**config.mk**
```make
export PLATFORM = ihp-sg13g2
export DESIGN_NAME = lcm_report_rx_flat
export DESIGN_NICKNAME = d
export VERILOG_FILES = /design/src/rtl/lcm_pkg.sv /design/src/rtl/lcm_report_rx_if.sv /design/src/rtl/lcm_rpt_shadow.sv /design/src/rtl/lcm_report_rx.sv /design/src/flat_wrapper.sv
export SDC_FILE = /design/constraint.sdc
export NUM_CORES = 2
export LEC_CHECK = 0
export BUFFER_PORTS_ARGS = -buffer_cell sg13g2_buf_2
export CELL_PAD_IN_SITES_DETAIL_PLACEMENT = 1
export CELL_PAD_IN_SITES_GLOBAL_PLACEMENT = 2
export CORE_MARGIN = 18
export CORE_UTILIZATION = 43
export CTS_BUF_LIST = sg13g2_buf_4
export DETAILED_ROUTE_END_ITERATION = 7
export PLACE_DENSITY = 0.95
export SYNTH_ARGS = -nofsm -noshare
export SYNTH_HDL_FRONTEND = slang
export SYNTH_SLANG_ARGS = --single-unit
export TNS_END_PERCENT = 30
```
**constraint.sdc**
```tcl
create_clock -name clk -period 2.5 [get_ports clk]
set_clock_uncertainty 0.2 [all_clocks]
set_input_delay 0.125 -clock clk [delete_from_list [all_inputs] [get_ports clk]]
set_output_delay 0.125 -clock clk [all_outputs]
set_load 0.03 [all_outputs]
```
**src/rtl/lcm_pkg.sv**
```systemverilog
// Shared definitions for the LCM beacon protocol: UM word flags, report word
// indices, message codes and the bit layout both ends of the link agree on.
package lcm_pkg;

  localparam logic [1:0] UM_HEAD = 2'b01;
  localparam logic [1:0] UM_MID  = 2'b11;
  localparam logic [1:0] UM_TAIL = 2'b10;

  localparam logic [2:0] W_ETH  = 3'd1;
  localparam logic [2:0] W_CFG  = 3'd2;
  localparam logic [2:0] W_ESW  = 3'd3;
  localparam logic [2:0] W_EOS  = 3'd4;
  localparam logic [2:0] W_GOE0 = 3'd5;
  localparam logic [2:0] W_GOE1 = 3'd6;
  localparam logic [2:0] W_LAST = 3'd7;

  localparam logic [15:0] LCM_ETH_TYPE = 16'h1662;
  localparam logic [7:0]  MSG_UPDATE   = 8'h01;
  localparam logic [7:0]  MSG_REPORT   = 8'h02;

  // w1 layout
  localparam int unsigned DMAC_LSB  = 80;
  localparam int unsigned ETYPE_LSB = 16;
  localparam int unsigned MTYPE_LSB = 8;
  localparam int unsigned LMID_LSB  = 0;
  // w2 layout
  localparam int unsigned DIR_BIT       = 127;
  localparam int unsigned TBKT_LSB      = 88;
  localparam int unsigned DIR_MAC_LSB   = 40;
  // w7 layout
  localparam int unsigned PTIME_LSB = 80;
  localparam int unsigned QUSED_LSB = 56;
  localparam int unsigned BUFM_LSB  = 48;

  typedef enum logic [2:0] {
    StIdle,
    StHdr,
    StPayload,
    StDiscard,
    StWaitVld,
    StCommit
  } rx_state_e;

  typedef struct packed {
    logic [7:0]  lmid;
    logic        direction;
    logic [31:0] token_bucket_para;
    logic [47:0] direct_mac_addr;
    logic [63:0] esw_pktin_cnt;
    logic [63:0] esw_pktout_cnt;
    logic [63:0] eos_mdin_cnt;
    logic [63:0] eos_mdout_cnt;
    logic [63:0] goe_pktin_cnt;
    logic [63:0] goe_port0out_cnt;
    logic [63:0] goe_port1out_cnt;
    logic [63:0] goe_discard_cnt;
    logic [47:0] precision_time;
    logic [23:0] q_used_cnt;
    logic [7:0]  bufm_id_cnt;
  } lcm_rpt_t;

endpackage

```
**src/rtl/lcm_report_rx_if.sv**
```systemverilog
// UM packet stream into the report receiver: data/valid strobes plus ready.
interface lcm_report_rx_if;
  logic [133:0] in_data;
  logic         in_data_wr;
  logic         in_data_valid;
  logic         in_data_valid_wr;
  logic         pktin_ready;

  modport master (
    output in_data, in_data_wr, in_data_valid, in_data_valid_wr,
    input  pktin_ready
  );

  modport slave (
    input  in_data, in_data_wr, in_data_valid, in_data_valid_wr,
    output pktin_ready
  );
endinterface

```
**src/rtl/lcm_rpt_shadow.sv**
```systemverilog
// Shadow capture of report fields word by word, copied to the visible report
// bank in a single cycle on commit so consumers never see a partial report.
module lcm_rpt_shadow
  import lcm_pkg::*;
(
  input  logic         clk,
  input  logic         rst_n,
  input  logic         ld_en,
  input  logic [2:0]   ld_idx,
  input  logic [127:0] word,
  input  logic         commit,
  output lcm_rpt_t     rpt
);

  lcm_rpt_t shadow_q, shadow_d, rpt_q;

  always_comb begin
    shadow_d = shadow_q;
    if (ld_en) begin
      case (ld_idx)
        W_ETH: shadow_d.lmid = word[LMID_LSB +: 8];
        W_CFG: begin
          shadow_d.direction         = word[DIR_BIT];
          shadow_d.token_bucket_para = word[TBKT_LSB +: 32];
          shadow_d.direct_mac_addr   = word[DIR_MAC_LSB +: 48];
        end
        W_ESW: begin
          shadow_d.esw_pktin_cnt  = word[127:64];
          shadow_d.esw_pktout_cnt = word[63:0];
        end
        W_EOS: begin
          shadow_d.eos_mdin_cnt  = word[127:64];
          shadow_d.eos_mdout_cnt = word[63:0];
        end
        W_GOE0: begin
          shadow_d.goe_pktin_cnt    = word[127:64];
          shadow_d.goe_port0out_cnt = word[63:0];
        end
        W_GOE1: begin
          shadow_d.goe_port1out_cnt = word[127:64];
          shadow_d.goe_discard_cnt  = word[63:0];
        end
        W_LAST: begin
          shadow_d.precision_time = word[PTIME_LSB +: 48];
          shadow_d.q_used_cnt     = word[QUSED_LSB +: 24];
          shadow_d.bufm_id_cnt    = word[BUFM_LSB +: 8];
        end
        default: ;
      endcase
    end
  end

  always_ff @(posedge clk or negedge rst_n) begin
    if (!rst_n) begin
      shadow_q <= '0;
      rpt_q    <= '0;
    end else begin
      shadow_q <= shadow_d;
      if (commit) rpt_q <= shadow_q;
    end
  end

  assign rpt = rpt_q;

endmodule

```
**src/rtl/lcm_report_rx.sv**
```systemverilog
// Beacon report receiver: filters UM frames by MAC/EtherType/type/LMID and
// commits the captured report atomically once the packet is confirmed good.
module lcm_report_rx
  import lcm_pkg::*;
#(
  parameter logic [15:0] ETH_TYPE = LCM_ETH_TYPE,
  parameter logic [7:0]  RPT_TYPE = MSG_REPORT,
  parameter logic [7:0]  LMID     = 8'd1
) (
  input  logic              clk,
  input  logic              rst_n,
  lcm_report_rx_if.slave    um,
  input  logic [47:0]       in_local_mac_id,
  output logic [7:0]        rpt_lmid,
  output logic              rpt_direction,
  output logic [31:0]       rpt_token_bucket_para,
  output logic [47:0]       rpt_direct_mac_addr,
  output logic [63:0]       rpt_esw_pktin_cnt,
  output logic [63:0]       rpt_esw_pktout_cnt,
  output logic [63:0]       rpt_eos_mdin_cnt,
  output logic [63:0]       rpt_eos_mdout_cnt,
  output logic [63:0]       rpt_goe_pktin_cnt,
  output logic [63:0]       rpt_goe_port0out_cnt,
  output logic [63:0]       rpt_goe_port1out_cnt,
  output logic [63:0]       rpt_goe_discard_cnt,
  output logic [47:0]       rpt_precision_time,
  output logic [23:0]       rpt_q_used_cnt,
  output logic [7:0]        rpt_bufm_id_cnt,
  output logic              report_valid,
  output logic [31:0]       rx_ok_cnt,
  output logic [31:0]       rx_drop_cnt,
  output logic [31:0]       rx_err_cnt
);

  rx_state_e    state_q, state_d;
  logic [2:0]   wcnt_q, wcnt_d;
  logic         drop_q, drop_d;
  logic         len_ok_q, len_ok_d;
  logic         ready_q, ready_d;
  logic         rv_q;
  logic [31:0]  ok_q, drop_cnt_q, err_q;

  logic [1:0]   flag;
  logic [127:0] word;
  logic         is_head, is_tail, hdr_match;
  logic         tail_evt, resolve, err_inc, drop_inc, ld_en;
  logic [2:0]   ld_idx;
  logic         unused_ibc;
  lcm_rpt_t     rpt;

  assign flag       = um.in_data[133:132];
  assign word       = um.in_data[127:0];
  assign unused_ibc = ^um.in_data[131:128];
  assign is_head    = (flag == UM_HEAD);
  assign is_tail    = (flag == UM_TAIL);

  assign hdr_match = (word[DMAC_LSB +: 48] == in_local_mac_id) &&
                     (word[ETYPE_LSB +: 16] == ETH_TYPE) &&
                     (word[MTYPE_LSB +: 8] == RPT_TYPE) &&
                     ((LMID == 8'hFF) || (word[LMID_LSB +: 8] == LMID));

  always_comb begin
    state_d  = state_q;
    wcnt_d   = wcnt_q;
    drop_d   = drop_q;
    len_ok_d = len_ok_q;
    tail_evt = 1'b0;
    err_inc  = 1'b0;
    drop_inc = 1'b0;
    ld_en    = 1'b0;
    ld_idx   = wcnt_q;

    case (state_q)
      StIdle: begin
        if (um.in_data_wr) begin
          if (is_head) begin
            state_d  = StHdr;
            drop_d   = 1'b0;
            len_ok_d = 1'b0;
          end else begin
            err_inc = 1'b1;
          end
        end
      end
      StHdr, StPayload, StDiscard: begin
        if (um.in_data_wr) begin
          if (is_head) begin
            // Missing tail: drop the old packet and parse the new head as w0
            err_inc  = 1'b1;
            state_d  = StHdr;
            drop_d   = 1'b0;
            len_ok_d = 1'b0;
          end else if (state_q == StHdr) begin
            ld_en  = 1'b1;
            ld_idx = W_ETH;
            drop_d = !hdr_match;
            if (is_tail) begin
              tail_evt = 1'b1;
              state_d  = StWaitVld;
            end else if (hdr_match) begin
              state_d = StPayload;
              wcnt_d  = W_CFG;
            end else begin
              state_d = StDiscard;
            end
          end else if (state_q == StPayload) begin
            ld_en = 1'b1;
            if (is_tail) begin
              tail_evt = 1'b1;
              len_ok_d = (wcnt_q == W_LAST);
              state_d  = StWaitVld;
            end else if (wcnt_q == W_LAST) begin
              state_d = StDiscard;
            end else begin
              wcnt_d = wcnt_q + 3'd1;
            end
          end else if (is_tail) begin
            tail_evt = 1'b1;
            state_d  = StWaitVld;
          end
        end
      end
      StCommit: state_d = StIdle;
      default: ;
    endcase

    // A valid strobe on the tail cycle resolves exactly as it would in WAIT_VLD
    resolve = um.in_data_valid_wr && ((state_q == StWaitVld) || tail_evt);
    if (resolve) begin
      if (drop_d) begin
        drop_inc = 1'b1;
        state_d  = StIdle;
      end else if (um.in_data_valid && len_ok_d) begin
        state_d = StCommit;
      end else begin
        err_inc = 1'b1;
        state_d = StIdle;
      end
    end

    ready_d = ((state_d == StIdle) || (state_d == StHdr) ||
               (state_d == StPayload) || (state_d == StDiscard)) && !(resolve && tail_evt);
  end

  always_ff @(posedge clk or negedge rst_n) begin
    if (!rst_n) begin
      state_q    <= StIdle;
      wcnt_q     <= '0;
      drop_q     <= 1'b0;
      len_ok_q   <= 1'b0;
      ready_q    <= 1'b1;
      rv_q       <= 1'b0;
      ok_q       <= '0;
      drop_cnt_q <= '0;
      err_q      <= '0;
    end else begin
      state_q  <= state_d;
      wcnt_q   <= wcnt_d;
      drop_q   <= drop_d;
      len_ok_q <= len_ok_d;
      ready_q  <= ready_d;
      rv_q     <= (state_q == StCommit);
      if (state_q == StCommit) ok_q <= ok_q + 32'd1;
      if (drop_inc) drop_cnt_q <= drop_cnt_q + 32'd1;
      if (err_inc) err_q <= err_q + 32'd1;
    end
  end

  lcm_rpt_shadow u_shadow (
    .clk    (clk),
    .rst_n  (rst_n),
    .ld_en  (ld_en),
    .ld_idx (ld_idx),
    .word   (word),
    .commit (state_q == StCommit),
    .rpt    (rpt)
  );

  assign um.pktin_ready          = ready_q;
  assign report_valid            = rv_q;
  assign rx_ok_cnt               = ok_q;
  assign rx_drop_cnt             = drop_cnt_q;
  assign rx_err_cnt              = err_q;
  assign rpt_lmid                = rpt.lmid;
  assign rpt_direction           = rpt.direction;
  assign rpt_token_bucket_para   = rpt.token_bucket_para;
  assign rpt_direct_mac_addr     = rpt.direct_mac_addr;
  assign rpt_esw_pktin_cnt       = rpt.esw_pktin_cnt;
  assign rpt_esw_pktout_cnt      = rpt.esw_pktout_cnt;
  assign rpt_eos_mdin_cnt        = rpt.eos_mdin_cnt;
  assign rpt_eos_mdout_cnt       = rpt.eos_mdout_cnt;
  assign rpt_goe_pktin_cnt       = rpt.goe_pktin_cnt;
  assign rpt_goe_port0out_cnt    = rpt.goe_port0out_cnt;
  assign rpt_goe_port1out_cnt    = rpt.goe_port1out_cnt;
  assign rpt_goe_discard_cnt     = rpt.goe_discard_cnt;
  assign rpt_precision_time      = rpt.precision_time;
  assign rpt_q_used_cnt          = rpt.q_used_cnt;
  assign rpt_bufm_id_cnt         = rpt.bufm_id_cnt;

endmodule

```
**src/flat_wrapper.sv**
```systemverilog
// flat-port wrapper written by rule: the top's interface ports become plain ports
module lcm_report_rx_flat import lcm_pkg::*;
#(
  parameter logic [15:0] ETH_TYPE = LCM_ETH_TYPE,
  parameter logic [7:0]  RPT_TYPE = MSG_REPORT,
  parameter logic [7:0]  LMID     = 8'd1
)
  (clk, rst_n, in_local_mac_id, rpt_lmid, rpt_direction, rpt_token_bucket_para, rpt_direct_mac_addr, rpt_esw_pktin_cnt, rpt_esw_pktout_cnt, rpt_eos_mdin_cnt, rpt_eos_mdout_cnt, rpt_goe_pktin_cnt, rpt_goe_port0out_cnt, rpt_goe_port1out_cnt, rpt_goe_discard_cnt, rpt_precision_time, rpt_q_used_cnt, rpt_bufm_id_cnt, report_valid, rx_ok_cnt, rx_drop_cnt, rx_err_cnt, um_in_data, um_in_data_wr, um_in_data_valid, um_in_data_valid_wr, um_pktin_ready);
  lcm_report_rx_if um_i ();
  input  logic clk;
  input  logic rst_n;
  input  logic [47:0] in_local_mac_id;
  output logic [7:0] rpt_lmid;
  output logic rpt_direction;
  output logic [31:0] rpt_token_bucket_para;
  output logic [47:0] rpt_direct_mac_addr;
  output logic [63:0] rpt_esw_pktin_cnt;
  output logic [63:0] rpt_esw_pktout_cnt;
  output logic [63:0] rpt_eos_mdin_cnt;
  output logic [63:0] rpt_eos_mdout_cnt;
  output logic [63:0] rpt_goe_pktin_cnt;
  output logic [63:0] rpt_goe_port0out_cnt;
  output logic [63:0] rpt_goe_port1out_cnt;
  output logic [63:0] rpt_goe_discard_cnt;
  output logic [47:0] rpt_precision_time;
  output logic [23:0] rpt_q_used_cnt;
  output logic [7:0] rpt_bufm_id_cnt;
  output logic report_valid;
  output logic [31:0] rx_ok_cnt;
  output logic [31:0] rx_drop_cnt;
  output logic [31:0] rx_err_cnt;
  input wire logic [$bits(um_i.in_data)-1:0] um_in_data;
  input wire logic [$bits(um_i.in_data_wr)-1:0] um_in_data_wr;
  input wire logic [$bits(um_i.in_data_valid)-1:0] um_in_data_valid;
  input wire logic [$bits(um_i.in_data_valid_wr)-1:0] um_in_data_valid_wr;
  output wire logic [$bits(um_i.pktin_ready)-1:0] um_pktin_ready;
  assign um_i.in_data = um_in_data;
  assign um_i.in_data_wr = um_in_data_wr;
  assign um_i.in_data_valid = um_in_data_valid;
  assign um_i.in_data_valid_wr = um_in_data_valid_wr;
  assign um_pktin_ready = um_i.pktin_ready;
  lcm_report_rx #(.ETH_TYPE(ETH_TYPE), .RPT_TYPE(RPT_TYPE), .LMID(LMID)) u_core (.clk(clk), .rst_n(rst_n), .um(um_i), .in_local_mac_id(in_local_mac_id), .rpt_lmid(rpt_lmid), .rpt_direction(rpt_direction), .rpt_token_bucket_para(rpt_token_bucket_para), .rpt_direct_mac_addr(rpt_direct_mac_addr), .rpt_esw_pktin_cnt(rpt_esw_pktin_cnt), .rpt_esw_pktout_cnt(rpt_esw_pktout_cnt), .rpt_eos_mdin_cnt(rpt_eos_mdin_cnt), .rpt_eos_mdout_cnt(rpt_eos_mdout_cnt), .rpt_goe_pktin_cnt(rpt_goe_pktin_cnt), .rpt_goe_port0out_cnt(rpt_goe_port0out_cnt), .rpt_goe_port1out_cnt(rpt_goe_port1out_cnt), .rpt_goe_discard_cnt(rpt_goe_discard_cnt), .rpt_precision_time(rpt_precision_time), .rpt_q_used_cnt(rpt_q_used_cnt), .rpt_bufm_id_cnt(rpt_bufm_id_cnt), .report_valid(report_valid), .rx_ok_cnt(rx_ok_cnt), .rx_drop_cnt(rx_drop_cnt), .rx_err_cnt(rx_err_cnt));
endmodule
```
=== Word-level counts from Yosys, hierarchy flattened ===
Cells that the tools add are included.

* Register bits: 1468
* Bits of input ports: 187
* Output and inout bits: 779
* Word-level logic and storage cells: 152

* $add $sub $neg: 4
* Equal/unequal tests: 24
* Multiplexer cells: 58
* Bitwise gates (word level): 2
* Reductions and logical operators: 25

{| class="wikitable"
|+ Operator list
! cell !! count
|-
| adder 32 x 1 -> 32 bit, second input constant || 3
|-
| two-way mux 3 bit || 23
|-
| equality test 48 bit || 1
|-
| two-way mux 1 bit || 31
|-
| equality test 3 bit, second input constant || 7
|-
| equality test 3 x 2 -> 1 bit, second input constant || 6
|-
| equality test 16 x 13 -> 1 bit, second input constant || 1
|-
| AND reduction 2 bit || 7
|-
| equality test 3 x 1 -> 1 bit, second input constant || 3
|-
| case mux 3 bit (3 select lines) || 1
|-
| equality test 8 x 1 -> 1 bit, second input constant || 1
|-
| equality test 8 x 2 -> 1 bit, second input constant || 1
|-
| logical AND 1 bit || 7
|-
| AND reduction 7 bit || 1
|-
| logical NOT 3 bit || 2
|-
| case mux 1 bit (2 select lines) || 3
|-
| logical OR 1 bit || 4
|-
| != test 2 x 1 -> 1 bit, second input constant || 2
|-
| adder 3 x 1 -> 3 bit, second input constant || 1
|-
| OR reduction 3 bit || 1
|-
| equality test 2 x 1 -> 1 bit, second input constant || 1
|-
| equality test 2 bit, second input constant || 1
|-
| logical NOT 1 bit || 2
|-
| NOT 1 bit || 2
|-
| nonzero test 2 bit || 1
|}

=== Longest topological paths before layout ===
* Depth after elaboration: 16
* Depth in mapped cells: 12
* Gate-level depth less buffers: 8

=== By module ===
A second synthesis with hierarchy kept.

* Cell total of the unflattened synthesis: 3606
* Area total of the unflattened synthesis: 106283.8 um^2

{| class="wikitable"
|+ By module, submodules not included
! module !! times used !! cells an instance !! area each (um^2)
|-
| lcm_rpt_shadow || 1 || 2990 || 95709.6
|-
| lcm_report_rx || 1 || 616 || 10574.2
|}

=== Worst setup path before layout ===
OpenSTA, ideal clock, no wires.

* Path kind: register to register
* From: register u_core.ok_q[0] (netlist: u_core.rx_ok_cnt[0])
* To: register u_core.ok_q[31] (netlist: u_core.rx_ok_cnt[31])
* Library setup time: 126 ps
* Data arrival time: 1590 ps
* Required time: 2174 ps
* Setup slack: 584 ps
* Stages on the path, launching flop included: 10
* Clock period less this slack: 1916 ps
* Cells stage by stage: dfrbpq_1 > buf_8 > nand3_1 > nor4_2 > nand4_1 > nor4_2 > nand4_1 > buf_4 > nor4_2 > xor2_1

* Cells in the longest elaborated chain, start to end: 1

{| class="wikitable"
|+ Ends and longest elaborated chain
! element !! RTL line !! text
|-
| from (decl) || lcm_report_rx.sv:41 || <nowiki>logic [31:0] ok_q, drop_cnt_q, err_q;</nowiki>
|-
| from (signal assigned) || lcm_report_rx.sv:163 || <nowiki>if (state_q == StCommit) ok_q <= ok_q + 32'd1;</nowiki>
|-
| adder 32 x 1 -> 32 bit || lcm_report_rx.sv:163 ||
|}

Every way passes these cells.
A chain may end at the register's enable or synchronous reset.

=== Worst setup path after layout ===
* From: input port um_in_data[127]
* To: register u_core.ready_q (netlist: u_core.um.pktin_ready)

* Cells in the longest elaborated chain, start to end: 16

{| class="wikitable"
|+ Ends and longest elaborated chain
! element !! RTL line !! text
|-
| from (decl) || flat_wrapper.sv:32 || <nowiki>input wire logic [$bits(um_i.in_data)-1:0] um_in_data;</nowiki>
|-
| equality test 48 bit * || lcm_report_rx.sv:57 || <nowiki>assign hdr_match = (word[DMAC_LSB +: 48] == in_local_mac_id) &&</nowiki>
|-
| logical AND 1 bit * || lcm_report_rx.sv:57 ||
|-
| logical AND 1 bit * || lcm_report_rx.sv:58 || <nowiki>(word[ETYPE_LSB +: 16] == ETH_TYPE) &&</nowiki>
|-
| logical AND 1 bit * || lcm_report_rx.sv:59 || <nowiki>(word[MTYPE_LSB +: 8] == RPT_TYPE) &&</nowiki>
|-
| two-way mux 1 bit or logical NOT 1 bit (tied branches) || lcm_report_rx.sv:100, lcm_report_rx.sv:96 ||
|-
| two-way mux 3 bit or two-way mux 1 bit (tied branches) || lcm_report_rx.sv:97, lcm_report_rx.sv:93 ||
|-
| two-way mux 3 bit or two-way mux 1 bit (tied branches) || lcm_report_rx.sv:93, lcm_report_rx.sv:87 ||
|-
| two-way mux 3 bit or two-way mux 1 bit (tied branches) || lcm_report_rx.sv:87, lcm_report_rx.sv:86 ||
|-
| two-way mux 3 bit or case mux 1 bit (2 select lines) (tied branches) || lcm_report_rx.sv:86, lcm_report_rx.sv:73 ||
|-
| case mux 3 bit (3 select lines) or two-way mux 3 bit (tied branches) || lcm_report_rx.sv:73, lcm_report_rx.sv:130 ||
|-
| two-way mux 3 bit * || lcm_report_rx.sv:129 || <nowiki>if (resolve) begin</nowiki>
|-
| equality test 3 x 1 -> 1 bit or logical NOT 3 bit (tied branches) || lcm_report_rx.sv:141 || <nowiki>ready_d = ((state_d == StIdle) || (state_d == StHdr) ||</nowiki>
|-
| logical OR 1 bit (2 in a row) || lcm_report_rx.sv:141 ||
|-
| logical OR 1 bit * || lcm_report_rx.sv:142 || <nowiki>(state_d == StPayload) || (state_d == StDiscard)) && !(resolve && tail_evt);</nowiki>
|-
| logical AND 1 bit * || lcm_report_rx.sv:142 ||
|-
| to (signal assigned) || lcm_report_rx.sv:161 || <nowiki>ready_q <= ready_d;</nowiki>
|-
| to (decl) || lcm_report_rx.sv:39 || <nowiki>logic ready_q, ready_d;</nowiki>
|}

Every way passes the cells marked *; elsewhere a longest branch is shown, timed or not.

==> run metrics <==
outcome=finished, violations left; failing checks=max-fanout violations, negative setup slack; max-fanout violation count=1; worst hold path type=reg -> reg; Clock Power Share=0.164; area grow syn2layout=20.0%; Detail Placement HPWL=199000 um; total CTS buffers=327; Max-Cap Viols=0; slowest cell delay on critical path=0.47 ns; CP endpoint kind=flop; floorplan row count=130; final global-route overflow total=0; Syn Area/Cell=28.6 um^2; Worst path slowest cell=dlygate4sd3_1; wire per inst=50.0 um; P_sw=16.1 mW; Flop pwr share=0.654; Final Max Tran Viols=0; sequential-to-total area share from yosys stat=0.685; io pins=966; final setup fails=13; Initial Util=0.433; Fillers=14000; sw frac=0.235; largest net degree at the start of global routing=17; Slew Limit Headroom=0.691; simple-gate share of the synthesized area=0.0281; crit start category=input port; Via density=6.79; layout cell share with drive strength beyond 1=0.256; drt first pass iters=5; first-pass GRT wire length=390000 um; Final Hold Viols=0; clk buf depth=4; Mapped Area=105000 um^2; PnR worst setup slack=-0.151 ns; Static Leak=7710 nW; most common cell after layout, fill and taps aside=dfrbpq_1; vias in the first global route=40900; Gate power share=0.182; H-tree levels=6; power per cell area=545 nW/um^2; Syn Inst Count=3674; via count=38200; Core ar.=242000 um^2; Yosys reg bits=1468; CP arrival=3.02 ns; period utilisation layout=1.06; synth warn=1; Power Total=68.6 mW; largest family of logic cells by synthesized area=multiplexers; Synth area leader=dfrbpq_1; full die area=281000 um^2; clock latency on the worst-skew pair=0.70 ns; CP Buf/Inv Count=5; tap cells=0; CTS tree=done; Slew @ Worst Pin=0.775 ns; Yosys top cell area share=0.685; Critical Path RT=2.87 ns; Total GRT Usage=0.124; Root Buffer Master=buf_4; mux share of post-synthesis cell area=0.234; Max Freq=377 MHz; number of port buffers=961; initial antenna violation count=9; Non-Filler Instances=5623; Peak VDD IR=7.76 mV; drt total wl=281000 um; maximum fanout along the worst path=5; ranking of synthesized cells by area=dfrbpq_1 69%, mux2_1 23%, buf_1 1.7%, xnor2_1 1.5%, buf_2 0.67%; Chip Height=530 um; XOR/XNOR share of the synthesized area=0.0199; DR iter-0 viols=2384; Tmin final=2.65 ns; final net count=5669; DRC viols=0; Synthesized Nets=3861; Routed Antenna Nets=0; complex-gate fraction of the synthesized area=0.00543; CTS Sinks=1468; crit path cell chain=dlygate4sd3_1 > buf_2 > xnor2_1 > nand4_1 > dlygate4sd3_1 > nor4_1 > nand4_1 > buf_2 > a21oi_2 > nand4_1 > dlygate4sd3_1 > nand3_1; Cell Count Post-Placement=4852; Die W=530 um; CP Class=in -> reg; Placer Congestion=0.590; commonest non-fill, non-tap cells in the layout=1468 x dfrbpq_1, 1352 x mux2_1, 1026 x buf_2; Post-synth top flop=dfrbpq_1; clock slew at reported path FFs=0.04 ns; post-synth cell types=35; P_int=52.5 mW; Worst path top cell family by delay=buffers and inverters
[synthesized netlist by cell type, types with 4 or more instances]
library cell     n
a21oi_1         15
and2_1          36
and3_1          14
and4_1          21
buf_1          242
buf_2           78
buf_8            7
dfrbpq_1      1468
inv_1           25
mux2_1        1352
nand2_1         48
nand2b_1        14
nand3_1         32
nand4_1         55
nor2_1          18
nor3_1           6
nor4_1          27
nor4_2           4
o21ai_1         38
or2_1            6
xnor2_1        112
xor2_1          32
[repair_timing]
item / in CTS / in global routing
gates resized for setup: 0 / 5
endpoints found under the setup margin: 0 / 31
setup buffers: 0 / 2
hold buffers: 286 / 13
endpoints found under the hold margin: 946 / 24
[logic make-up (layout without fill, tap and decap cells)]
group                     count (synthesis)  after routing
DFF                                    1468           1468
muxes                                  1352           1352
buffers and inverters                   357           2303
and+or+nand+nor                         293            293
xor gates and xnor gates                144            144
AOI/OAI and AO/OA                        60             60
other                                     0              3
[registers in the layout, summed over array words and instances, names as in the netlist]
signal and cells:
u_core.um.pktin_ready 1, u_core.drop_q 1, u_core.u_shadow.shadow_q 681, u_core.rx_drop_cnt 32, u_core.rx_ok_cnt 32, u_core.len_ok_q 1
u_core.report_valid 1, u_core.rx_err_cnt 32, u_core.wcnt_q 3, u_core.state_q 3, u_core.u_shadow.rpt 681
[layer usage]
layer | GRT usage | wire length, um | vias up | part of all wire
Metal1 | - | - | 17800 | -
Metal4 | 0.00723 | 9480 | 10 | 0.034
Metal3 | 0.204 | 127000 | 857 | 0.45
Metal5 | 0.000240 | 209 | - | 0.00074
Metal2 | 0.295 | 144000 | 19500 | 0.51
[worst reg2reg max path: cells and delay by family (launching register included)]
kind	cells	stage delay (ns)
buffers and inverters	2	0.36
flip-flops	1	0.20
XOR/XNOR	1	0.15
AO/OA/AOI/OAI	3	0.77
AND/OR/NAND/NOR	3	0.58
[through the flow]
| stage | setup WS [ns] | utilization | instance area (um^2) | setup TNS (ns) | hold WS, ns |
|---|---|---|---|---|---|
| floorplan | 0.584 | - | 105000 | 0 | 0.0220 |
| global placement | 0.0319 | 0.476 | 115000 | 0 | 0.0721 |
| detailed placement | -0.0740 | 0.476 | 115000 | -0.0740 | 0.0704 |
| CTS | 0.0745 | 0.518 | 126000 | 0 | 0.0177 |
| global route | -0.00719 | 0.519 | 126000 | -0.00719 | 0.00712 |
| finish | -0.151 | 0.519 | 126000 | -0.906 | 0.0778 |
[final cells by class]
type / count / area, um^2 / share of cell area
multi-input combinational: 1849 / 30100 / 0.239
timing repair buffer: 1810 / 18100 / 0.143
clock buffer: 337 / 4890 / 0.0388
clock inverter: 130 / 773 / 0.00614
inverter: 26 / 143 / 0.00114
antenna: 3 / 16.3 / 0.000130
sequential: 1468 / 71900 / 0.571
[power by group through the flow]
stage | Combinational (mW) | Clock (mW) | Sequential [mW]
2_1_floorplan | 4.86 | 0 | 46.4
3_3_place_gp | 11.5 | 0 | 44.9
3_5_place_dp | 11.9 | 0 | 45.0
4_1_cts | 12.3 | 10.9 | 44.7
5_1_grt | 13.1 | 12.1 | 45.3
6_report | 12.5 | 11.2 | 44.9
[path summary, 6_finish.rpt]
kind,startpoint,end,slack [ns],depth (start not counted)
worst max-delay path,um_in_data[127],u_core.um.pktin_ready$_DFF_PN1_,-0.15,12
worst min-delay path,u_core.rx_ok_cnt[31]$_DFFE_PN0P_,u_core.rx_ok_cnt[31]$_DFFE_PN0P_,0.08,1
worst max register to register,u_core.state_q[0]$_DFF_PN0_,u_core.rx_err_cnt[28]$_DFFE_PN0P_,0.09,9
worst min register to register,u_core.rx_ok_cnt[31]$_DFFE_PN0P_,u_core.rx_ok_cnt[31]$_DFFE_PN0P_,0.08,1
max in group asynchronous,rst_n,u_core.u_shadow.rpt[302]$_DFFE_PN0P_,0.82,8
min in group asynchronous,rst_n,u_core.u_shadow.shadow_q[55]$_DFFE_PN0P_,0.45,4
Power figures use the tool's default switching activity.
